This run uses the ASAP7 PDK with modified .lib files. The gates' delay, capacitance and power values were changed, so the results differ from those of the original ASAP7. The other PDK files (.lef, .gds, wire RC) are unchanged.

===== config.mk =====
export PLATFORM = asap7
export DESIGN_NAME = imm_decode_stage
export DESIGN_NICKNAME = d
export VERILOG_FILES = /design/src/rtl/imm_decode_stage.sv
export SDC_FILE = /design/constraint.sdc
export NUM_CORES = 1
export LEC_CHECK = 0
export ABC_AREA = 1
export BUFFER_PORTS_ARGS = -buffer_cell BUFx2_ASAP7_75t_R
export CAP_MARGIN = 25
export CORE_AREA = 1 1 25.5 23.3
export CORNER = TC
export CTS_CLUSTER_SIZE = 30
export DETAILED_ROUTE_END_ITERATION = 8
export DIE_AREA = 0 0 26.5 24.3
export SYNTH_ARGS = -nofsm -noshare
export SYNTH_HDL_FRONTEND = slang
export SYNTH_SLANG_ARGS = --single-unit
export TC_NLDM_LIB_FILES = /design/modified/asap7sc7p5t_AO_RVT_TT_nldm_211120.lib /design/modified/asap7sc7p5t_INVBUF_RVT_TT_nldm_220122.lib /design/modified/asap7sc7p5t_OA_RVT_TT_nldm_211120.lib /design/modified/asap7sc7p5t_SIMPLE_RVT_TT_nldm_211120.lib /design/modified/asap7sc7p5t_SEQ_RVT_TT_nldm_220123.lib

===== constraint.sdc =====
# times in ps, capacitances in fF
create_clock -name clk -period 440 [get_ports clk]
set_input_delay 44 -clock clk [delete_from_list [all_inputs] [get_ports clk]]
set_output_delay 44 -clock clk [all_outputs]
set_load 2 [all_outputs]

===== src/rtl/imm_decode_stage.sv =====
// Immediate-generation stage: decodes the immediate format from the opcode,
// extends the immediate, computes pc + imm and flags illegal encodings.
// Results pass through a main output register plus one skid entry.
// Ports:
//   clk, rst_n               clock, async active-low reset
//   flush                    synchronous flush of both entries
//   in_valid/in_ready        input handshake (in_ready is registered)
//   in_inst, in_pc           instruction word and its PC
//   out_valid/out_ready      output handshake
//   out_imm, out_target      extended immediate and pc + imm
//   out_fmt, out_illegal     format code and illegal-encoding flag
module imm_decode_stage #(
  parameter int unsigned XLEN = 32,
  parameter int unsigned SHW  = $clog2(XLEN)
) (
  input  logic            clk,
  input  logic            rst_n,
  input  logic            flush,
  input  logic            in_valid,
  output logic            in_ready,
  input  logic [31:0]     in_inst,
  input  logic [XLEN-1:0] in_pc,
  output logic            out_valid,
  input  logic            out_ready,
  output logic [XLEN-1:0] out_imm,
  output logic [XLEN-1:0] out_target,
  output logic [2:0]      out_fmt,
  output logic            out_illegal
);

  localparam logic [2:0] FMT_NONE = 3'd0;
  localparam logic [2:0] FMT_I    = 3'd1;
  localparam logic [2:0] FMT_S    = 3'd2;
  localparam logic [2:0] FMT_B    = 3'd3;
  localparam logic [2:0] FMT_J    = 3'd4;
  localparam logic [2:0] FMT_U    = 3'd5;
  localparam logic [2:0] FMT_SH   = 3'd6;
  localparam logic [2:0] FMT_Z    = 3'd7;

  typedef struct packed {
    logic [XLEN-1:0] imm;
    logic [XLEN-1:0] target;
    logic [2:0]      fmt;
    logic            illegal;
  } entry_t;

  logic [6:0] opcode;
  logic [2:0] funct3;
  entry_t     dec;

  entry_t main_q, main_d, skid_q, skid_d;
  logic   main_valid_q, main_valid_d;
  logic   skid_valid_q, skid_valid_d;
  logic   in_ready_q, in_ready_d;
  logic   accept, drain;

  assign opcode = in_inst[6:0];
  assign funct3 = in_inst[14:12];

  // Format decode and immediate extension
  always_comb begin
    dec.imm     = '0;
    dec.fmt     = FMT_NONE;
    dec.illegal = 1'b0;
    case (opcode)
      7'b0000011, 7'b1100111: begin
        dec.fmt = FMT_I;
        dec.imm = {{(XLEN-12){in_inst[31]}}, in_inst[31:20]};
      end
      7'b0010011: begin
        if (funct3 == 3'b001 || funct3 == 3'b101) begin
          dec.fmt = FMT_SH;
          // RV32 shamt is 5 bits; inst[25] set would be a 6-bit shift
          if (XLEN == 32 && in_inst[25]) begin
            dec.illegal = 1'b1;
          end else begin
            dec.imm = {{(XLEN-SHW){1'b0}}, in_inst[20+SHW-1:20]};
          end
        end else begin
          dec.fmt = FMT_I;
          dec.imm = {{(XLEN-12){in_inst[31]}}, in_inst[31:20]};
        end
      end
      7'b0100011: begin
        dec.fmt = FMT_S;
        dec.imm = {{(XLEN-12){in_inst[31]}}, in_inst[31:25], in_inst[11:7]};
      end
      7'b1100011: begin
        dec.fmt = FMT_B;
        dec.imm = {{(XLEN-13){in_inst[31]}}, in_inst[31], in_inst[7],
                   in_inst[30:25], in_inst[11:8], 1'b0};
      end
      7'b1101111: begin
        dec.fmt = FMT_J;
        dec.imm = {{(XLEN-21){in_inst[31]}}, in_inst[31], in_inst[19:12],
                   in_inst[20], in_inst[30:21], 1'b0};
      end
      7'b0110111, 7'b0010111: begin
        dec.fmt = FMT_U;
        dec.imm = {{(XLEN-31){in_inst[31]}}, in_inst[30:12], 12'h000};
      end
      7'b1110011: begin
        if (funct3 == 3'b101 || funct3 == 3'b110 || funct3 == 3'b111) begin
          dec.fmt = FMT_Z;
          dec.imm = {{(XLEN-5){1'b0}}, in_inst[19:15]};
        end
      end
      7'b0110011: begin
        dec.fmt = FMT_NONE;
      end
      default: begin
        dec.illegal = 1'b1;
      end
    endcase
    dec.target = in_pc + dec.imm;
  end

  assign accept = in_valid && in_ready_q;
  assign drain  = main_valid_q && out_ready;

  // Elastic buffer next state; skid can only be full when no input is accepted
  always_comb begin
    main_d       = main_q;
    skid_d       = skid_q;
    main_valid_d = main_valid_q;
    skid_valid_d = skid_valid_q;
    if (flush) begin
      main_valid_d = 1'b0;
      skid_valid_d = 1'b0;
    end else begin
      if (drain) begin
        if (skid_valid_q) begin
          main_d       = skid_q;
          skid_valid_d = 1'b0;
        end else begin
          main_valid_d = 1'b0;
        end
      end
      if (accept) begin
        if (!main_valid_q || drain) begin
          main_d       = dec;
          main_valid_d = 1'b1;
        end else begin
          skid_d       = dec;
          skid_valid_d = 1'b1;
        end
      end
    end
    in_ready_d = !skid_valid_d;
  end

  always_ff @(posedge clk or negedge rst_n) begin
    if (!rst_n) begin
      main_q       <= '0;
      skid_q       <= '0;
      main_valid_q <= 1'b0;
      skid_valid_q <= 1'b0;
      in_ready_q   <= 1'b1;
    end else begin
      main_q       <= main_d;
      skid_q       <= skid_d;
      main_valid_q <= main_valid_d;
      skid_valid_q <= skid_valid_d;
      in_ready_q   <= in_ready_d;
    end
  end

  assign in_ready    = in_ready_q;
  assign out_valid   = main_valid_q;
  assign out_imm     = main_q.imm;
  assign out_target  = main_q.target;
  assign out_fmt     = main_q.fmt;
  assign out_illegal = main_q.illegal;

endmodule


===== asap7_excerpts/config.mk =====
# Some lines of asap7/config.mk
# A value set with ?= is a default, which the design's own settings replace.
export DONT_USE_CELLS          = *x1p*_ASAP7* *xp*_ASAP7*
export DONT_USE_CELLS          += SDF* ICG*
export MIN_ROUTING_LAYER       ?= M2
export MIN_CLK_ROUTING_LAYER   ?= M4
export MAX_ROUTING_LAYER       ?= M7

===== asap7_excerpts/tech.lef =====
# Some lines of asap7/lef/asap7_tech_1x_201209.lef
LAYER M1
  TYPE ROUTING ;
  DIRECTION VERTICAL ;
  PITCH 0.036 ;
  WIDTH 0.018 ;
END M1
LAYER M2
  TYPE ROUTING ;
  DIRECTION HORIZONTAL ;
  WIDTH 0.018 ;
  PITCH 0.045 0.036 ;
END M2
LAYER M3
  TYPE ROUTING ;
  DIRECTION VERTICAL ;
  PITCH 0.036 ;
  WIDTH 0.018 ;
END M3
LAYER M4
  TYPE ROUTING ;
  DIRECTION HORIZONTAL ;
  PITCH 0.048 ;
  WIDTH 0.024 ;
END M4
LAYER M5
  TYPE ROUTING ;
  DIRECTION VERTICAL ;
  PITCH 0.048 ;
  WIDTH 0.024 ;
END M5
LAYER M6
  TYPE ROUTING ;
  DIRECTION HORIZONTAL ;
  PITCH 0.064 ;
  WIDTH 0.032 ;
END M6
LAYER M7
  TYPE ROUTING ;
  DIRECTION VERTICAL ;
  PITCH 0.064 ;
  WIDTH 0.032 ;
  TYPE ROUTING ;
  DIRECTION VERTICAL ;
END M7
# Some lines of asap7/lef/asap7sc7p5t_28_R_1x_220121a.lef
SITE asap7sc7p5t
  CLASS CORE ;
  SIZE 0.054 BY 0.270 ;
END asap7sc7p5t

===== asap7_excerpts/setRC.tcl =====
# Some lines of asap7/setRC.tcl
# Resistance in kohm and capacitance in fF, per um of wire. Final timing uses extracted values instead.
set_layer_rc -layer M2 -resistance 4.62311E-02 -capacitance 1.84542E-01
set_layer_rc -layer M3 -resistance 3.63251E-02 -capacitance 1.53955E-01
set_layer_rc -layer M4 -resistance 2.03083E-02 -capacitance 1.89434E-01
set_layer_rc -layer M5 -resistance 1.93005E-02 -capacitance 1.71593E-01
set_layer_rc -layer M6 -resistance 1.18619E-02 -capacitance 1.76146E-01
set_layer_rc -layer M7 -resistance 1.25311E-02 -capacitance 1.47030E-01
set_wire_rc -signal -resistance 3.23151E-02 -capacitance 1.73323E-01
set_wire_rc -clock -resistance 5.13971E-02 -capacitance 1.44549E-01

===== asap7_excerpts/modified/cells.lib =====
/* modified .lib: these are not the original PDK's values */
/* Excerpt of the modified library that the flow read. Cells: for some kinds of gate, the type with
   the most total area after synthesis (run 1). It also covers part of the worst setup path after
   layout (run 1). Delay tables are given for some arcs of that path, cut to the rows and columns
   near its slews and loads. Where several tables fit an arc's edges, the slowest sets its delay;
   tables that set no delay on this path are left out. The other tables are samples, cut to their
   first index points. All files have the units and conditions of the first. Other cells, attributes
   and tables are omitted. */
/* /design/modified/asap7sc7p5t_AO_RVT_TT_nldm_211120.lib (modified) */
library (asap7sc7p5t_AO_RVT_TT_nldm_211120) {
  delay_model : table_lookup;
  capacitive_load_unit (1,ff);
  leakage_power_unit : "1pW";
  time_unit : "1ps";
  voltage_unit : "1V";
  nom_voltage : 0.7;
  lu_table_template (delay_template_7x7_x1) {
    variable_1 : input_net_transition;
    variable_2 : total_output_net_capacitance;
  }
  power_lut_template (power_template_7x7_x1) {
    variable_1 : input_transition_time;
    variable_2 : total_output_net_capacitance;
  }
  cell (AOI21x1_ASAP7_75t_R) {
    area : 0.11664;
    leakage_power () {
      value : 177.743;
    }
    pin (Y) {
      direction : output;
      function : "(!A1 * !B) + (!A2 * !B)";
      max_capacitance : 23.04;
      timing () {
        related_pin : "B";
        timing_sense : negative_unate;
        timing_type : combinational;
        when : "(A1 * !A2)";
        cell_rise (delay_template_7x7_x1) {
          index_1 ("5, 10, 20");
          index_2 ("0.36, 0.72, 1.44");
          values ( \
            "6.16139, 7.19327, 9.21879", \
            "7.21329, 8.22787, 10.2901", \
            "9.15397, 10.4164, 12.5462" \
          );
        }
      }
      internal_power () {
        related_pin : "B";
        when : "(!A1 * !A2)";
        rise_power (power_template_7x7_x1) {
          index_1 ("5, 10");
          index_2 ("0.36, 0.72, 1.44");
          values ( \
            "0.205462, 0.208659, 0.21256", \
            "0.200809, 0.204785, 0.208382" \
          );
        }
      }
    }
    pin (A1) {
      direction : input;
      capacitance : 0.845515;
      rise_capacitance : 0.835111;
      fall_capacitance : 0.845515;
    }
    pin (A2) {
      direction : input;
      capacitance : 0.7321;
      rise_capacitance : 0.7321;
      fall_capacitance : 0.731473;
    }
    pin (B) {
      direction : input;
      capacitance : 0.862121;
      rise_capacitance : 0.862121;
      fall_capacitance : 0.860624;
    }
  }
}
/* /design/modified/asap7sc7p5t_INVBUF_RVT_TT_nldm_220122.lib (modified) */
library (asap7sc7p5t_INVBUF_RVT_TT_nldm_211120) {
  lu_table_template (delay_template_7x7_x1) {
    variable_1 : input_net_transition;
    variable_2 : total_output_net_capacitance;
  }
  cell (BUFx2_ASAP7_75t_R) {
    area : 0.0729;
    leakage_power () {
      value : 140.519;
    }
    pin (Y) {
      direction : output;
      function : "A";
      max_capacitance : 92.16;
    }
    pin (A) {
      direction : input;
      capacitance : 0.475508;
      rise_capacitance : 0.475508;
      fall_capacitance : 0.475465;
    }
  }
  cell (BUFx3_ASAP7_75t_R) {
    area : 0.08748;
    pin (Y) {
      direction : output;
      function : "A";
      max_capacitance : 92.16;
      timing () {
        related_pin : "A";
        timing_sense : positive_unate;
        timing_type : combinational;
        cell_fall (delay_template_7x7_x1) {
          index_1 ("5, 10");
          index_2 ("5.76, 11.52, 23.04, 46.08, 92.16");
          values ( \
            "15.3853, 19.9073, 28.5361, 45.5741, 79.543", \
            "16.54, 21.0774, 29.7116, 46.7605, 80.7384" \
          );
        }
      }
    }
    pin (A) {
      direction : input;
      capacitance : 0.560335;
      rise_capacitance : 0.560335;
      fall_capacitance : 0.560314;
    }
  }
  cell (INVx1_ASAP7_75t_R) {
    area : 0.04374;
    leakage_power () {
      value : 59.8558;
    }
    pin (Y) {
      direction : output;
      function : "!A";
      max_capacitance : 46.08;
      timing () {
        related_pin : "A";
        timing_sense : negative_unate;
        timing_type : combinational;
        cell_rise (delay_template_7x7_x1) {
          index_1 ("5, 10, 20");
          index_2 ("0.72, 1.44, 2.88");
          values ( \
            "5.11129, 7.28253, 11.5259", \
            "6.43753, 8.59577, 12.8115", \
            "8.57897, 11.2988, 15.6618" \
          );
        }
      }
    }
    pin (A) {
      direction : input;
      capacitance : 0.477345;
      rise_capacitance : 0.477345;
      fall_capacitance : 0.477128;
    }
  }
}
/* /design/modified/asap7sc7p5t_OA_RVT_TT_nldm_211120.lib (modified) */
library (asap7sc7p5t_OA_RVT_TT_nldm_211120) {
  lu_table_template (delay_template_7x7_x1) {
    variable_1 : input_net_transition;
    variable_2 : total_output_net_capacitance;
  }
  cell (OA211x2_ASAP7_75t_R) {
    area : 0.11664;
    pin (Y) {
      direction : output;
      function : "(A1 * B * C) + (A2 * B * C)";
      max_capacitance : 92.16;
      timing () {
        related_pin : "B";
        timing_sense : positive_unate;
        timing_type : combinational;
        when : "(A1 * A2 * C)";
        cell_fall (delay_template_7x7_x1) {
          index_1 ("80, 160");
          index_2 ("1.44, 2.88, 5.76");
          values ( \
            "54.8753, 58.5066, 64.2535", \
            "73.7605, 77.8804, 84.1701" \
          );
        }
      }
    }
    pin (A1) {
      direction : input;
      capacitance : 0.385593;
      rise_capacitance : 0.381667;
      fall_capacitance : 0.385593;
    }
    pin (A2) {
      direction : input;
      capacitance : 0.408357;
      rise_capacitance : 0.408154;
      fall_capacitance : 0.408357;
    }
    pin (B) {
      direction : input;
      capacitance : 0.311111;
      rise_capacitance : 0.311111;
      fall_capacitance : 0.306164;
    }
    pin (C) {
      direction : input;
      capacitance : 0.319519;
      rise_capacitance : 0.319519;
      fall_capacitance : 0.312726;
    }
  }
  cell (OAI21x1_ASAP7_75t_R) {
    area : 0.11664;
    leakage_power () {
      value : 113.469;
    }
    pin (Y) {
      direction : output;
      function : "(!A1 * !A2) + (!B)";
      max_capacitance : 46.08;
    }
    pin (A1) {
      direction : input;
      capacitance : 0.878796;
      rise_capacitance : 0.878796;
      fall_capacitance : 0.86667;
    }
    pin (A2) {
      direction : input;
      capacitance : 0.752473;
      rise_capacitance : 0.752473;
      fall_capacitance : 0.752413;
    }
    pin (B) {
      direction : input;
      capacitance : 0.988045;
      rise_capacitance : 0.986355;
      fall_capacitance : 0.988045;
    }
  }
}
/* /design/modified/asap7sc7p5t_SIMPLE_RVT_TT_nldm_211120.lib (modified) */
library (asap7sc7p5t_SIMPLE_RVT_TT_nldm_211120) {
  lu_table_template (delay_template_7x7_x1) {
    variable_1 : input_net_transition;
    variable_2 : total_output_net_capacitance;
  }
  power_lut_template (power_template_7x7_x1) {
    variable_1 : input_transition_time;
    variable_2 : total_output_net_capacitance;
  }
  cell (AND2x2_ASAP7_75t_R) {
    area : 0.08748;
    leakage_power () {
      value : 178.245;
    }
    pin (Y) {
      direction : output;
      function : "(A * B)";
      max_capacitance : 92.16;
    }
    pin (A) {
      direction : input;
      capacitance : 0.512326;
      rise_capacitance : 0.512326;
      fall_capacitance : 0.498309;
    }
    pin (B) {
      direction : input;
      capacitance : 0.557901;
      rise_capacitance : 0.557586;
      fall_capacitance : 0.557901;
    }
  }
  cell (AND3x1_ASAP7_75t_R) {
    area : 0.08748;
    pin (Y) {
      direction : output;
      function : "(A * B * C)";
      max_capacitance : 46.08;
      timing () {
        related_pin : "A";
        timing_sense : positive_unate;
        timing_type : combinational;
        cell_fall (delay_template_7x7_x1) {
          index_1 ("10, 20, 40");
          index_2 ("0.72, 1.44");
          values ( \
            "15.6351, 18.288", \
            "18.9512, 21.6271", \
            "23.537, 26.3348" \
          );
        }
      }
    }
    pin (A) {
      direction : input;
      capacitance : 0.62514;
      rise_capacitance : 0.624448;
      fall_capacitance : 0.62514;
    }
    pin (B) {
      direction : input;
      capacitance : 0.586196;
      rise_capacitance : 0.586196;
      fall_capacitance : 0.573567;
    }
    pin (C) {
      direction : input;
      capacitance : 0.585427;
      rise_capacitance : 0.585427;
      fall_capacitance : 0.571634;
    }
  }
  cell (FAx1_ASAP7_75t_R) {
    area : 0.20412;
    leakage_power () {
      value : 190.97;
    }
    pin (CON) {
      direction : output;
      function : "(!A * !B) + (!A * !CI) + (!B * !CI)";
      max_capacitance : 46.08;
      timing () {
        related_pin : "A";
        timing_sense : negative_unate;
        timing_type : combinational;
        cell_rise (delay_template_7x7_x1) {
          index_1 ("5, 10, 20");
          index_2 ("0.72, 1.44, 2.88");
          values ( \
            "20.7894, 26.8878, 39.0181", \
            "22.521, 28.6777, 40.7931", \
            "25.6197, 31.7686, 43.9323" \
          );
        }
      }
    }
    pin (SN) {
      direction : output;
      function : "(A * B * !CI) + (A * !B * CI) + (!A * B * CI) + (!A * !B * !CI)";
      max_capacitance : 46.08;
    }
    pin (A) {
      direction : input;
      capacitance : 1.49811;
      rise_capacitance : 1.4951;
      fall_capacitance : 1.49811;
    }
    pin (B) {
      direction : input;
      capacitance : 1.6373;
      rise_capacitance : 1.63661;
      fall_capacitance : 1.6373;
    }
    pin (CI) {
      direction : input;
      capacitance : 1.22546;
      rise_capacitance : 1.22369;
      fall_capacitance : 1.22546;
    }
  }
  cell (NAND2x1_ASAP7_75t_R) {
    area : 0.08748;
    leakage_power () {
      value : 67.5143;
    }
    pin (Y) {
      direction : output;
      function : "(!A) + (!B)";
      max_capacitance : 46.08;
      timing () {
        related_pin : "B";
        timing_sense : negative_unate;
        timing_type : combinational;
        cell_fall (delay_template_7x7_x1) {
          index_1 ("10, 20");
          index_2 ("0.72, 1.44");
          values ( \
            "5.04911, 6.37019", \
            "6.3338, 8.12746" \
          );
        }
      }
    }
    pin (A) {
      direction : input;
      capacitance : 0.990183;
      rise_capacitance : 0.990183;
      fall_capacitance : 0.953971;
    }
    pin (B) {
      direction : input;
      capacitance : 0.990331;
      rise_capacitance : 0.988843;
      fall_capacitance : 0.990331;
    }
  }
  cell (NOR2x1_ASAP7_75t_R) {
    area : 0.08748;
    leakage_power () {
      value : 105.04;
    }
    pin (Y) {
      direction : output;
      function : "(!A * !B)";
      max_capacitance : 46.08;
      timing () {
        related_pin : "A";
        timing_sense : negative_unate;
        timing_type : combinational;
        cell_rise (delay_template_7x7_x1) {
          index_1 ("5, 10");
          index_2 ("0.72, 1.44");
          values ( \
            "6.55228, 8.53302", \
            "7.6138, 9.61018" \
          );
        }
      }
      internal_power () {
        related_pin : "B";
        rise_power (power_template_7x7_x1) {
          index_1 ("5, 10");
          index_2 ("0.72, 1.44");
          values ( \
            "0.136849, 0.139531", \
            "0.13251, 0.136637" \
          );
        }
      }
    }
    pin (A) {
      direction : input;
      capacitance : 0.791074;
      rise_capacitance : 0.761357;
      fall_capacitance : 0.791074;
    }
    pin (B) {
      direction : input;
      capacitance : 0.803572;
      rise_capacitance : 0.803572;
      fall_capacitance : 0.801621;
    }
  }
  cell (OR3x1_ASAP7_75t_R) {
    area : 0.08748;
    leakage_power () {
      value : 133.362;
    }
    pin (Y) {
      direction : output;
      function : "(A) + (B) + (C)";
      max_capacitance : 46.08;
      timing () {
        related_pin : "A";
        timing_sense : positive_unate;
        timing_type : combinational;
        cell_rise (delay_template_7x7_x1) {
          index_1 ("5, 10, 20");
          index_2 ("0.72, 1.44");
          values ( \
            "8.7811, 10.8009", \
            "9.88706, 11.903", \
            "11.7846, 13.8054" \
          );
        }
      }
    }
    pin (A) {
      direction : input;
      capacitance : 0.65066;
      rise_capacitance : 0.65066;
      fall_capacitance : 0.648353;
    }
    pin (B) {
      direction : input;
      capacitance : 0.608368;
      rise_capacitance : 0.595917;
      fall_capacitance : 0.608368;
    }
    pin (C) {
      direction : input;
      capacitance : 0.608683;
      rise_capacitance : 0.59507;
      fall_capacitance : 0.608683;
    }
  }
  cell (TIEHIx1_ASAP7_75t_R) {
    area : 0.04374;
    leakage_power () {
      value : 0.982053;
    }
    pin (H) {
      direction : output;
      function : "1";
    }
  }
  cell (XOR2x2_ASAP7_75t_R) {
    area : 0.16038;
    leakage_power () {
      value : 236.902;
    }
    pin (Y) {
      direction : output;
      function : "(A * !B) + (!A * B)";
      max_capacitance : 92.16;
      timing () {
        related_pin : "A";
        timing_sense : positive_unate;
        timing_type : combinational;
        when : "!B";
        cell_rise (delay_template_7x7_x1) {
          index_1 ("5, 10");
          index_2 ("1.44, 2.88");
          values ( \
            "20.8296, 24.3622", \
            "21.9204, 25.4506" \
          );
        }
      }
    }
    pin (A) {
      direction : input;
      capacitance : 0.856378;
      rise_capacitance : 0.780407;
      fall_capacitance : 0.856378;
    }
    pin (B) {
      direction : input;
      capacitance : 0.903989;
      rise_capacitance : 0.903989;
      fall_capacitance : 0.896833;
    }
  }
}
/* /design/modified/asap7sc7p5t_SEQ_RVT_TT_nldm_220123.lib (modified) */
library (asap7sc7p5t_SEQ_RVT_TT_nldm_220123) {
  lu_table_template (delay_template_7x7) {
    variable_1 : input_net_transition;
    variable_2 : total_output_net_capacitance;
  }
  power_lut_template (passive_power_template_7x1) {
    variable_1 : input_transition_time;
  }
  cell (DFFASRHQNx1_ASAP7_75t_R) {
    area : 0.37908;
    leakage_power () {
      value : 366.465;
    }
    pin (QN) {
      direction : output;
      function : "IQN";
      max_capacitance : 46.08;
      timing () {
        related_pin : "CLK";
        timing_sense : non_unate;
        timing_type : rising_edge;
        cell_rise (delay_template_7x7) {
          index_1 ("5, 10");
          index_2 ("1.44, 2.88");
          values ( \
            "64.9435, 74.7518", \
            "66.9249, 76.74" \
          );
        }
      }
    }
    pin (CLK) {
      direction : input;
      capacitance : 0.393464;
      rise_capacitance : 0.393464;
      fall_capacitance : 0.391932;
      internal_power () {
        when : "(!D * !RESETN * !SETN * !QN)";
        rise_power (passive_power_template_7x1) {
          index_1 ("5, 10");
          values ( \
            "0.234972, 0.232415" \
          );
        }
      }
    }
    pin (D) {
      direction : input;
      capacitance : 0.477427;
      rise_capacitance : 0.477427;
      fall_capacitance : 0.474942;
    }
    pin (RESETN) {
      direction : input;
      capacitance : 0.628821;
      rise_capacitance : 0.628821;
      fall_capacitance : 0.626725;
    }
    pin (SETN) {
      direction : input;
      capacitance : 0.917532;
      rise_capacitance : 0.915654;
      fall_capacitance : 0.917532;
    }
    ff (IQN,IQNN) {
      clear : "!SETN";
      clocked_on : "CLK";
      next_state : "!D";
      preset : "!RESETN";
    }
  }
}

(results with the modified .lib)
# Word-level counts from Yosys, hierarchy flattened
# Index checks and enable logic that the tools add are counted.
# totals
out_inout_bits	70
word_cells	63
register_bits	139
input_bits	69
# op_classes
bitwise	2
addsub	1
reduce_logical	12
eq_ne	14
n_mux	23
# op_table
cell	n
$mux W68	4
$pmux W32 S7	1
$add A32 B32 Y32	1
$mux W32	1
$eq A7 B7 Y1 const B	4
$eq A7 B6 Y1 const B	3
$pmux W3 S7	1
$eq A7 B5 Y1 const B	2
$mux W1	11
$mux W5	2
$eq A3 B3 Y1 const B	3
$reduce_or A9 Y1	1
$eq A7 B2 Y1 const B	1
$mux W3	2
$logic_or A1 B1 Y1	4
$reduce_or A2 Y1	2
$eq A3 B1 Y1 const B	1
$reduce_and A3 Y1	1
$logic_and A1 B1 Y1	2
$logic_not A1 Y1	2
$not A1 Y1	2
$pmux W1 S2	1

# Logic depth before layout (Yosys ltp)
# Gate-level depths: netlist (run 1).
# depth
ltp_word	8
depth_mapped	22
depth_no_buf	20

# Worst setup path before layout (run 1)
# Ideal clock, no wire load.
# synth_path
path_kind	input-to-reg
start	in in_inst[1]
end	reg skid_q[16] (netlist bit)
path_slack_ps	114.7
arrival_ps	304.7
required_ps	419.4
cell_stages	18
setup_ps	20.6
n_path_buf	2
cell_sequence	NAND2x1 NOR2x2 BUFx2 NAND3x1 NAND2x1 NOR2x1 AND2x2 INVx1 FAx1 AOI21x1 AOI21x1 INVx1 NAND2x2 NAND2x2 NAND2x1 AND2x2 AO21x1 BUFx6f
# synth_lines
item	line	text
from (decl)	21	input logic [31:0] in_inst,
to (signal assigned)	161	skid_q <= skid_d;
to (decl)	51	entry_t main_q, main_d, skid_q, skid_d;

# Worst setup path in the final report (run 1)
# layout_path
start	reg main_valid_q (netlist: out_valid)
end	reg main_q (netlist bit out_imm[16])
# layout_between
elab_chain_cells	4
word_cells_on_any_way	6
classes_between	mux: 3; reduce/logical: 3
# layout_lines
item	line	text
from (decl)	52	logic main_valid_q, main_valid_d;
from (signal assigned)	162	main_valid_q <= main_valid_d;
$logic_and A1 B1 Y1 or $logic_not A1 Y1 (tied branches)	119, 140	
$mux W68 or $logic_or A1 B1 Y1 (tied branches)	131, 140	
$mux W68	140	if (!main_valid_q || drain) begin
$mux W68 (*)	139	if (accept) begin
to (signal assigned)	160	main_q <= main_d;
to (decl)	51	
# Mark *: on every way between the ends. The rest lies on a longest branch, timed or not.
# A chain may end at the register's enable or synchronous reset.

# The excerpt's cells in the synthesized netlist (run 1)
# synth_cell_usage
cell_type	n	total_area_um2
DFFASRHQNx1	139	52.692
AOI21x1	214	24.961
NOR2x1	211	18.458
NAND2x1	186	16.271
INVx1	256	11.197
OAI21x1	75	8.748
BUFx2	106	7.727
AND2x2	36	3.149
XOR2x2	9	1.443
OR3x1	12	1.050
OA211x2	8	0.933
AND3x1	5	0.437
BUFx3	5	0.437
FAx1	1	0.204
TIEHIx1	1	0.044
types not in the excerpt (22)	321	39.191
all cells	1585	186.945

# Slew, load and delay along the final worst setup path (run 1)
# Extracted parasitics: loads include the wires, and delays are computed at the effective capacitance, not at the whole load.
# layout_launch
path_kind	reg-to-reg
launch_clk_at_ps	49.9
# layout_arcs
cell_type	arc	edges	input_wire_delay_ps	input_transition_ps	output_load_fF	cell_delay_ps	out_arrival_ps
DFFASRHQNx1	CLK->QN	rise->rise	0.0	7.9	1.88	69.0	119.0
INVx1	A->Y	rise->fall	0.1	35.2	2.13	14.6	133.7
AND3x1	A->Y	fall->fall	0.1	17.0	0.87	18.5	152.2
BUFx3	A->Y	fall->fall	0.1	9.3	7.84	16.5	168.8
INVx1	A->Y	fall->rise	2.0	18.0	1.73	11.6	182.4
NAND2x1	B->Y	rise->fall	0.1	14.7	1.28	6.8	189.4
AND2x2	B->Y	fall->fall	0.1	8.0	1.11	19.3	208.7
BUFx3	A->Y	fall->fall	0.1	9.4	47.62	27.9	236.7
OA211x2	B->Y	fall->fall	35.4	134.5	1.48	67.8	339.9
AOI21x1	B->Y	fall->rise	0.2	17.0	0.55	9.2	349.3
# layout_path_end
arrival_ps	349.3
required_ps	467.4
path_slack_ps	118.1

(results with the modified .lib)
==> flow_summary_export.csv, run 1 <==
group,metric,value,unit
critical_path,worstPathMaxFanout,60,
timing,slew-limit-headroom,0.396,
floorplanning,io_pins,139,
status,status,"finished clean",
critical_path,crit_type,"flip-flop to flip-flop",
synth,synth_flop_cell,"DFFASRHQNx1",
timing,finalMaxSlewViolations,0,
pwr,finalPower,1330,uW
route,ant_nets,0,
grt,grt_max_degree,107,
synth,yosysMostFrequentCell,"INVx1",
critical_path,slowest_delay,69,ps
placement,place.gp.congestion,0.599,
clock_tree,clk_pin_slew,11,ps
timing,rsz0062_at_grt,"false",
clock_tree,cts-buffers-inserted,17,
synth,ys_warn_count,1,
critical_path,crit_chain,"INVx1 -> AND3x1 -> BUFx3 -> INVx1 -> NAND2x1 -> AND2x2 -> BUFx3 -> OA211x2 -> AOI21x1",
critical_path,crit_buf_inv,4,
timing,fin_hold_ws,0.390,ps
critical_path,cp_slowest_cell,"DFFASRHQNx1",
clock_tree,ctsHoldBuffers,1,
synth,async_reset_ff_frac,1.00,
synth,synthesis.area,187,um^2
critical_path,crit_path_start_kind,"flip-flop",
clock_tree,cts_tree,"done",
critical_path,cp.required,467,ps
clock_tree,cts_resized,0,
finish,n_antenna_cell,0,
synth,yosysUniqueCellTypes,37,
placement,io_buffers,138,
floorplanning,die-area,644,um^2
floorplanning,die_h,24.3,um
synth,yosys.area.top_type_share,0.282,
synth,synthTopCellsByCount,"INVx1, AOI21x1, NOR2x1",
timing,finalSetupViolations,0,
finish,synthToLayoutAreaGrowth,10.8,%
pwr,power_density,6440,mW/mm^2
critical_path,endpoint_kind,"flip-flop",
timing,post-route-period-util,0.732,
clock_tree,clock-sinks,139,
clock_tree,post-cts-setup-buffers,0,
job,cap_viol_max_count,0,
hold_path,min_path_type,"input pin to asynchronous set/reset pin",
synth,synth_seq_cells,139,
floorplanning,start_util,0.345,
clock_tree,clockBufferDepth,2,
route,vias,13592,
synth,syn-mean-instance-area,0.118,um^2
floorplanning,fp-row-count,82,
timing,fmax,3110,MHz
floorplanning,fp.coreArea,542,um^2
critical_path,cp_top_family,"compound AO/OA/AOI/OAI gates",
critical_path,r2r_setup_slack,118,ps
clock_tree,htreeDepth,4,
clock_tree,worstSkewPairLatency,52,ps
timing,fin_skew,5.30,ps
clock_tree,clock-root-buffer,"BUFx8",
placement,place_hpwl,3.83,mm
timing,final.min_clock_period,322,ps
timing,setup_tns,0,ps
timing,hold_viol,0,
finish,nNetsFinal,1845,
grt,grtUsageTotal,0.0885,
route,drt-initial-drc-count,211,
pwr,p_leak,0.171,uW
critical_path,arrival,349,ps
route,wl,4.69,mm
grt,grt_pass1_wl,7.09,mm
synth,post-synth-top-area-cell,"DFFASRHQNx1",
timing,timing.final.ws_setup,118,ps
grt,grt_pass1_vias,12033,
grt,grt_overflow,0,
timing,worst_pin_slew,193,ps
synth,synth_seq_area_share,0.282,
route,via_per_inst,6.96,
finish,drive_above_1_share,0.178,
pwr,peakVddDrop,3.25,mV
floorplanning,die_w,26.5,um
placement,pre_cts_ws,76.9,ps
route,drc,0,
route,drt-pass1-iter-count,4,
route,wire_per_inst,2.40,um
synth,synthCells,1585,
synth,synthTopCellsByArea,"DFFASRHQNx1, AOI21x1, NOR2x1, NAND2x1, INVx1",
[routing by layer]
metal	routed length (um)	global-route usage	vias up
M1	-	-	5219
M2	2030	0.234	7588
M3	2100	0.160	699
M4	464	0.0257	86
M5	91	0.0141	0
M6	0	0	0
M7	0	0	-
[worst paths after layout]
| path | from | cells past startpoint | endpoint |
|---|---|---|---|
| max | out_valid | 9 | out_imm[16] |
| min | rst_n | 2 | skid_q[35] |
| max reg2reg | out_valid | 9 | out_imm[16] |
| min reg2reg | out_imm[0] | 1 | out_imm[0] |
| max in group asynchronous | rst_n | 3 | skid_q[50] |
| min in group clk | out_ready | 4 | in_ready |
[through the flow]
stage                util  cell area [um^2]  std cells
finish              0.383               207       1952
global placement    0.368               199       1919
CTS                 0.383               207       1952
floorplan               -               193       1723
global route        0.383               207       1952
detailed placement  0.368               199       1919
[area by class of cell]
cell class / instances / area [um^2]
Inverter: 267 / 12.0
Sequential cell: 139 / 52.7
Fill cell: 2776 / 334
Multi-Input combinational cell: 1056 / 112
Clock inverter: 11 / 1.56
Clock buffer: 21 / 6.33
Tie cell: 139 / 6.08
Timing Repair Buffer: 155 / 11.8
Tap cell: 164 / 4.78
[cells by family after synthesis]
kind of cell / count (synthesis) / synth area share
AND/OR/NAND/NOR: 562 / 0.305
buffers and inverters: 389 / 0.119
flip-flops: 139 / 0.282
other: 1 / 0.000234
adder cells (fa/ha/maj): 1 / 0.00109
AO/OA/AOI/OAI: 479 / 0.281
XOR/XNOR: 14 / 0.0123
[registers in the layout (all words and copies together) (netlist names)]
register and count:
in_ready 1, out_fmt 3, out_illegal 1, out_imm 32, out_target 32, out_valid 1, skid_q 68, skid_valid_q 1
[report_power, final]
| group | internal [uW] | switching (uW) | total (uW) |
|---|---|---|---|
| clock network | 351 | 172 | 522 |
| registers | 393 | 45.1 | 438 |
| logic | 155 | 219 | 375 |
[layout by cell type (no fill, tap or decap), drive strengths merged, types with 3 or more instances in the layout]
cell and n:
AO21 127, AND2 36, OAI21 75, AOI22 16, OR3 12, OA211 8, NAND3 64, NOR2 223
AO22 3, NAND2 204, AOI21 214, OAI22 3, TIEHI 139, BUF 176, NOR3 15, INV 276
AND3 5, DFFASRHQN 139, XOR2 12, OA21 29
No activity file was read; power rests on OpenSTA's default activity.
==> inputs of run 2 (changes only) <==
ABC_AREA = 0   (was 1)
CORE_AREA = 1 1 24.2 22.1   (was 1 1 25.5 23.3)
DIE_AREA = 0 0 25.2 23.1   (was 0 0 26.5 24.3)
clock period = 290 ps   (was 440 ps; I/O delays follow)
(results with the modified .lib)
==> run 2 against run 1 <==
Largest cell class unchanged; hold slack improved by 8.0 ps; synthesized cell count decreased by 18%; routed wire length increased by 5.4%; critical path type is now input pin to flip-flop; the run now ends with negative setup slack unresolved; clock power increased by 52%; clock-buffer cell count increased by 1; final cell count decreased by 0.51%; highest routed layer unchanged.
==> flow_summary_export.csv, run 2 <==
group,metric,value,unit
status,status,"finished with violations",
status,violations,"negative setup slack",
critical_path,r2r_end,"out_target[18]",
synth,syn-mean-instance-area,0.128,um^2
timing,finalSetupViolations,48,
finish,nNetsFinal,1845,
grt,grt_max_degree,68,
floorplanning,io_pins,139,
timing,fin_skew,4.83,ps
timing,fin_hold_ws,8.36,ps
finish,drive_above_1_share,0.469,
finish,largest_register,"skid_q",
placement,io_buffers,138,
route,wl,4.94,mm
synth,synthTopCellsByCount,"INVx1, DFFASRHQNx1, BUFx2",
synth,synth-xor-area-share,0.0540,
synth,yosysUniqueCellTypes,48,
synth,synth_flop_cell,"DFFASRHQNx1",
synth,synth_compound_area_frac,0.311,
hold_path,holdPathEnd,"in_ready",
finish,multiInputGateArea,99.6,um^2
timing,hold_viol,0,
timing,slew-limit-headroom,0.685,
timing,worst_pin_slew,101,ps
route,vias,14595,
floorplanning,fp.coreArea,482,um^2
pwr,peakVddDrop,3.49,mV
floorplanning,die_w,25.2,um
synth,synth_seq_cells,139,
finish,synthToLayoutAreaGrowth,29.4,%
timing,finalMaxSlewViolations,0,
clock_tree,clock-root-buffer,"BUFx8",
synth,yosys.area.top_type_share,0.316,
placement,place_hpwl,3.87,mm
finish,post-route-util,0.449,
critical_path,crit_path_start_kind,"input pin",
floorplanning,fp-row-count,77,
clock_tree,cts_tree,"done",
critical_path,arrival,348,ps
finish,fill_cells,2498,
critical_path,cp.required,318,ps
hold_path,whs_path_depth,3,
finish,seqCellArea,52.7,um^2
floorplanning,die_h,23.1,um
pwr,p_leak,0.214,uW
pwr,power_density,10200,mW/mm^2
route,ant_nets,0,
route,via_per_inst,7.52,
synth,async_reset_ff_frac,1.00,
job,cap_viol_max_count,0,
grt,grt_pass1_wl,7.41,mm
finish,largest_register_ffs,68,
finish,mostFrequentLayoutCells,"BUFx3, BUFx2, INVx1",
synth,ys_warn_count,1,
grt,grt_overflow,0,
finish,n_antenna_cell,0,
hold_path,min_from,"flush",
clock_tree,worstSkewPairLatency,50,ps
critical_path,ff2ff_path_depth,7,
route,drt-pass1-iter-count,6,
hold_path,min_path_type,"input pin to flip-flop",
critical_path,reg2reg_from,"out_valid",
timing,timing.final.ws_setup,-30.1,ps
floorplanning,die-area,582,um^2
timing,post-route-period-util,1.10,
clock_tree,clock-sinks,139,
clock_tree,cts-buffers-inserted,17,
placement,place.gp.congestion,0.609,
critical_path,worstPathMaxFanout,6,
synth,synthesis.area,167,um^2
synth,synth_comb_area_leader,"compound AO/OA/AOI/OAI gates",
route,drc,0,
synth,synthCells,1302,
critical_path,endpoint_kind,"flip-flop",
route,drt-initial-drc-count,464,
clock_tree,htreeDepth,4,
placement,pre_cts_ws,-84.5,ps
synth,post-synth-top-area-cell,"DFFASRHQNx1",
synth,synthSimpleGateAreaFrac,0.206,
grt,grtUsageTotal,0.103,
critical_path,r2r_setup_slack,14,ps
floorplanning,start_util,0.347,
timing,final.min_clock_period,320,ps
synth,synth_adder_area_share,0.0169,
clock_tree,clk_pin_slew,8,ps
grt,grt_pass1_vias,12879,
clock_tree,clockBufferDepth,2,
synth,yosysMostFrequentCell,"INVx1",
route,wire_per_inst,2.54,um
finish,final_common_cell,"BUFx3",
synth,synthTopCellsByArea,"DFFASRHQNx1, AO21x1, OA21x2, BUFx2, NAND2x1",
timing,fmax,3120,MHz
timing,rsz0062_at_grt,"true",
synth,synth_seq_area_share,0.316,
critical_path,crit_type,"input pin to flip-flop",
==> run 2: cells by family after synthesis <==
| logic type | Yosys count |
|---|---|
| other | 1 |
| DFF | 139 |
| AOI/OAI and AO/OA | 445 |
| buffers and inverters | 272 |
| and+or+nand+nor | 368 |
| xor gates and xnor gates | 56 |
| adders and majority gates | 21 |
==> run 2: final cells by class <==
cell class              instances  share of cell area
well taps                     154              0.0208
inverters                     142              0.0289
tie cells                     139              0.0281
flip-flops and latches        139               0.244
clock buffers                  22              0.0301
multi-input cells             890               0.461
clock inverters                10             0.00506
repair buffers                446               0.182
==> run 2: through the flow <==
step / cells / TNS, ps / area, um^2 / total power (uW)
after detailed placement: 1868 / -3632 / 202 / 1390
after global placement: 1868 / -3429 / 202 / 1380
after global routing: 1942 / -858 / 216 / 2270
final: 1942 / -762 / 216 / 2200
after floorplan: 1440 / -2699 / 174 / 1210
after CTS: 1934 / -411 / 215 / 2210
==> run 2: worst max path at each step <==
stage                    start              to  slack [ps]  cells after the start
floorplan           in_inst[4]      skid_q[28]         -79                     16
global placement    in_inst[2]  out_target[25]         -79                     13
detailed placement  in_inst[2]  out_target[29]         -84                     13
CTS                 in_inst[0]  out_target[29]         -20                     13
global route        in_inst[0]      skid_q[28]         -31                     15
finish              in_inst[0]  out_target[25]         -30                     13
==> run 2: per-layer routing <==
metal / wire [um] / global-route usage / vias to the layer above
M1: - / - / 5365
M2: 1930 / 0.244 / 8190
M3: 2350 / 0.198 / 929
M4: 548 / 0.0382 / 111
M5: 118 / 0.0223 / 0
M6: 0 / 0 / 0
M7: 0 / 0 / -
==> run 2: critical path, cell delays in order <==
cell	delay (ps)
BUFx12f	9
AND2x4	21
AND3x4	32
BUFx6f	13
AO33x2	29
OR3x1	19
OA211x2	34
OA211x2	31
OA211x2	34
OR3x1	24
AO32x1	21
XOR2x2	30
OA21x2	18
==> run 2: what timing repair did <==
item / 4_1_cts / 5_1_grt
resized for setup: 52 / 5
endpoints found under the hold margin: 34 / 0
cloned: 1 / 0
pin swaps: 79 / 56
hold buffers: 9 / 0
setup buffers: 24 / 8
endpoints found under the setup margin: 50 / 46
==> run 2: report_power, final <==
| part | internal [uW] | total [uW] | switching, uW |
|---|---|---|---|
| sequential | 632 | 713 | 80.1 |
| clock | 537 | 794 | 256 |
| combinational | 353 | 689 | 336 |
==> inputs of run 3 (changes only) <==
CAP_MARGIN = default   (was 25)
REMOVE_ABC_BUFFERS = 1   (was default)
(results with the modified .lib)
==> run 3 against run 2 <==
The run still ends with negative setup slack unresolved; die area did not move; utilization rose by 0.44 points; power rose by 1.7%; critical path depth rose by 1; clock power rose by 4.4%; sequential power barely moved; flip-flop and latch count did not move; final cell count rose by 0.67%; routed wire length fell by 2.9%.
==> flow_summary_export.csv, run 3 (synthesis results as in run 2) <==
group,metric,value,unit
finish,synthToLayoutAreaGrowth,30.7,%
finish,mostFrequentLayoutCells,"BUFx3, BUFx2, INVx1",
route,ant_nets,0,
grt,grt_pass1_vias,12856,
floorplanning,die_w,25.2,um
grt,grt_max_degree,38,
timing,slew-limit-headroom,0.552,
clock_tree,htreeDepth,4,
critical_path,crit_type,"input pin to flip-flop",
route,vias,14426,
finish,n_antenna_cell,0,
floorplanning,fp-row-count,77,
clock_tree,cts_tree,"done",
finish,final_common_cell,"BUFx3",
placement,place.gp.congestion,0.591,
placement,pre_cts_ws,-85.3,ps
clock_tree,clock-root-buffer,"BUFx8",
finish,drive_above_1_share,0.471,
route,drc,0,
job,cap_viol_max_count,0,
critical_path,endpoint_kind,"flip-flop",
grt,grtUsageTotal,0.0987,
critical_path,worstPathMaxFanout,4,
status,violations,"negative setup slack",
critical_path,arrival,341,ps
grt,busiest_layer,"M2",
critical_path,crit_path_start_kind,"input pin",
placement,io_buffers,138,
timing,finalSetupViolations,46,
clock_tree,clock-sinks,139,
pwr,power_density,10200,mW/mm^2
timing,timing.final.ws_setup,-24.8,ps
route,drt-pass1-iter-count,4,
grt,use_m2,0.248,
finish,largest_register,"skid_q",
finish,nNetsFinal,1860,
route,drt-initial-drc-count,406,
floorplanning,start_util,0.347,
floorplanning,io_pins,139,
grt,use_m3,0.186,
route,wl,4.80,mm
pwr,finalPower,2230,uW
timing,fmax,3180,MHz
clock_tree,clockBufferDepth,2,
hold_path,min_path_type,"input pin to asynchronous set/reset pin",
finish,fill_cells,2474,
grt,grt_overflow,0,
floorplanning,die_h,23.1,um
grt,grt_use_m4,0.0293,
clock_tree,clk_pin_slew,8,ps
timing,fin_hold_ws,3.97,ps
timing,rsz0062_at_grt,"true",
timing,fin_skew,4.91,ps
route,wire_per_inst,2.46,um
grt,grt_pass1_wl,7.20,mm
clock_tree,worstSkewPairLatency,52,ps
clock_tree,cts-buffers-inserted,17,
finish,largest_register_ffs,68,
placement,dp.cells,1883,
route,via_per_inst,7.38,
timing,post-route-period-util,1.09,
finish,final_cell_count_no_fill,1955,
pwr,peakVddDrop,4.75,mV
status,status,"finished with violations",
placement,place_hpwl,3.75,mm
timing,finalMaxSlewViolations,0,
timing,worst_pin_slew,143,ps
timing,hold_viol,0,
critical_path,cp.required,317,ps
pwr,p_leak,0.218,uW
floorplanning,fp.coreArea,482,um^2
floorplanning,die-area,582,um^2
timing,final.min_clock_period,315,ps
==> run 3: power breakdown <==
group	total, uW	switching (uW)	internal, uW
Combinational	695	334	361
Clock	829	252	577
Sequential	710	77.1	633
==> run 3: repair_timing <==
item	CTS	global route
cloned	0	1
hold buffers	10	0
resized for setup	62	11
endpoints found under the setup margin	50	48
pin swaps	106	64
setup buffers	24	9
endpoints found under the hold margin	49	0
==> run 3: layout make-up <==
class                   count  area (um^2)  area share
multi-input cells         890         99.6       0.457
flip-flops and latches    139         52.7       0.242
repair buffers            461         41.3       0.189
clock buffers              23         7.00      0.0321
inverters                 142         6.24      0.0286
tie cells                 139         6.08      0.0279
well taps                 154         4.49      0.0206
clock inverters             7        0.729     0.00334
==> run 3: critical path: stages <==
cell and delay, ps:
BUFx12f 9, OA211x2 35, AND2x4 22, AO32x1 21, OA21x2 24, FAx1 26
INVx1 10, AOI211x1 19, OA31x2 33, OAI21x1 12, AO221x1 26, AO221x1 28
XOR2x2 33, AO21x1 12
==> run 3: per-stage QoR <==
stage               instance area, um^2  TNS (ps)  utilization
floorplan                           163    -11203            -
global placement                    203     -3621        0.422
detailed placement                  203     -3804        0.422
CTS                                 217      -363        0.450
global route                        218      -777        0.453
finish                              218      -595        0.453
==> run 3: worst paths after layout <==
check | startpoint | endpoint | slack [ps] | depth (start not counted)
setup / recovery | in_inst[14] | skid_q[28] | -25 | 14
hold / removal | rst_n | skid_q[18] | 4 | 4
setup reg to reg | out_valid | out_target[19] | 29 | 7
hold reg to reg | skid_q[52] | skid_q[52] | 57 | 1
max in group asynchronous | rst_n | out_fmt[1] | 204 | 5
min in group clk | flush | in_ready | 8 | 3
==> run 3: metal layers <==
metal,routed length [um],vias up
M7,0,-
M6,0,0
M5,113,0
M4,501,93
M3,2210,881
M2,1980,8060
M1,-,5392
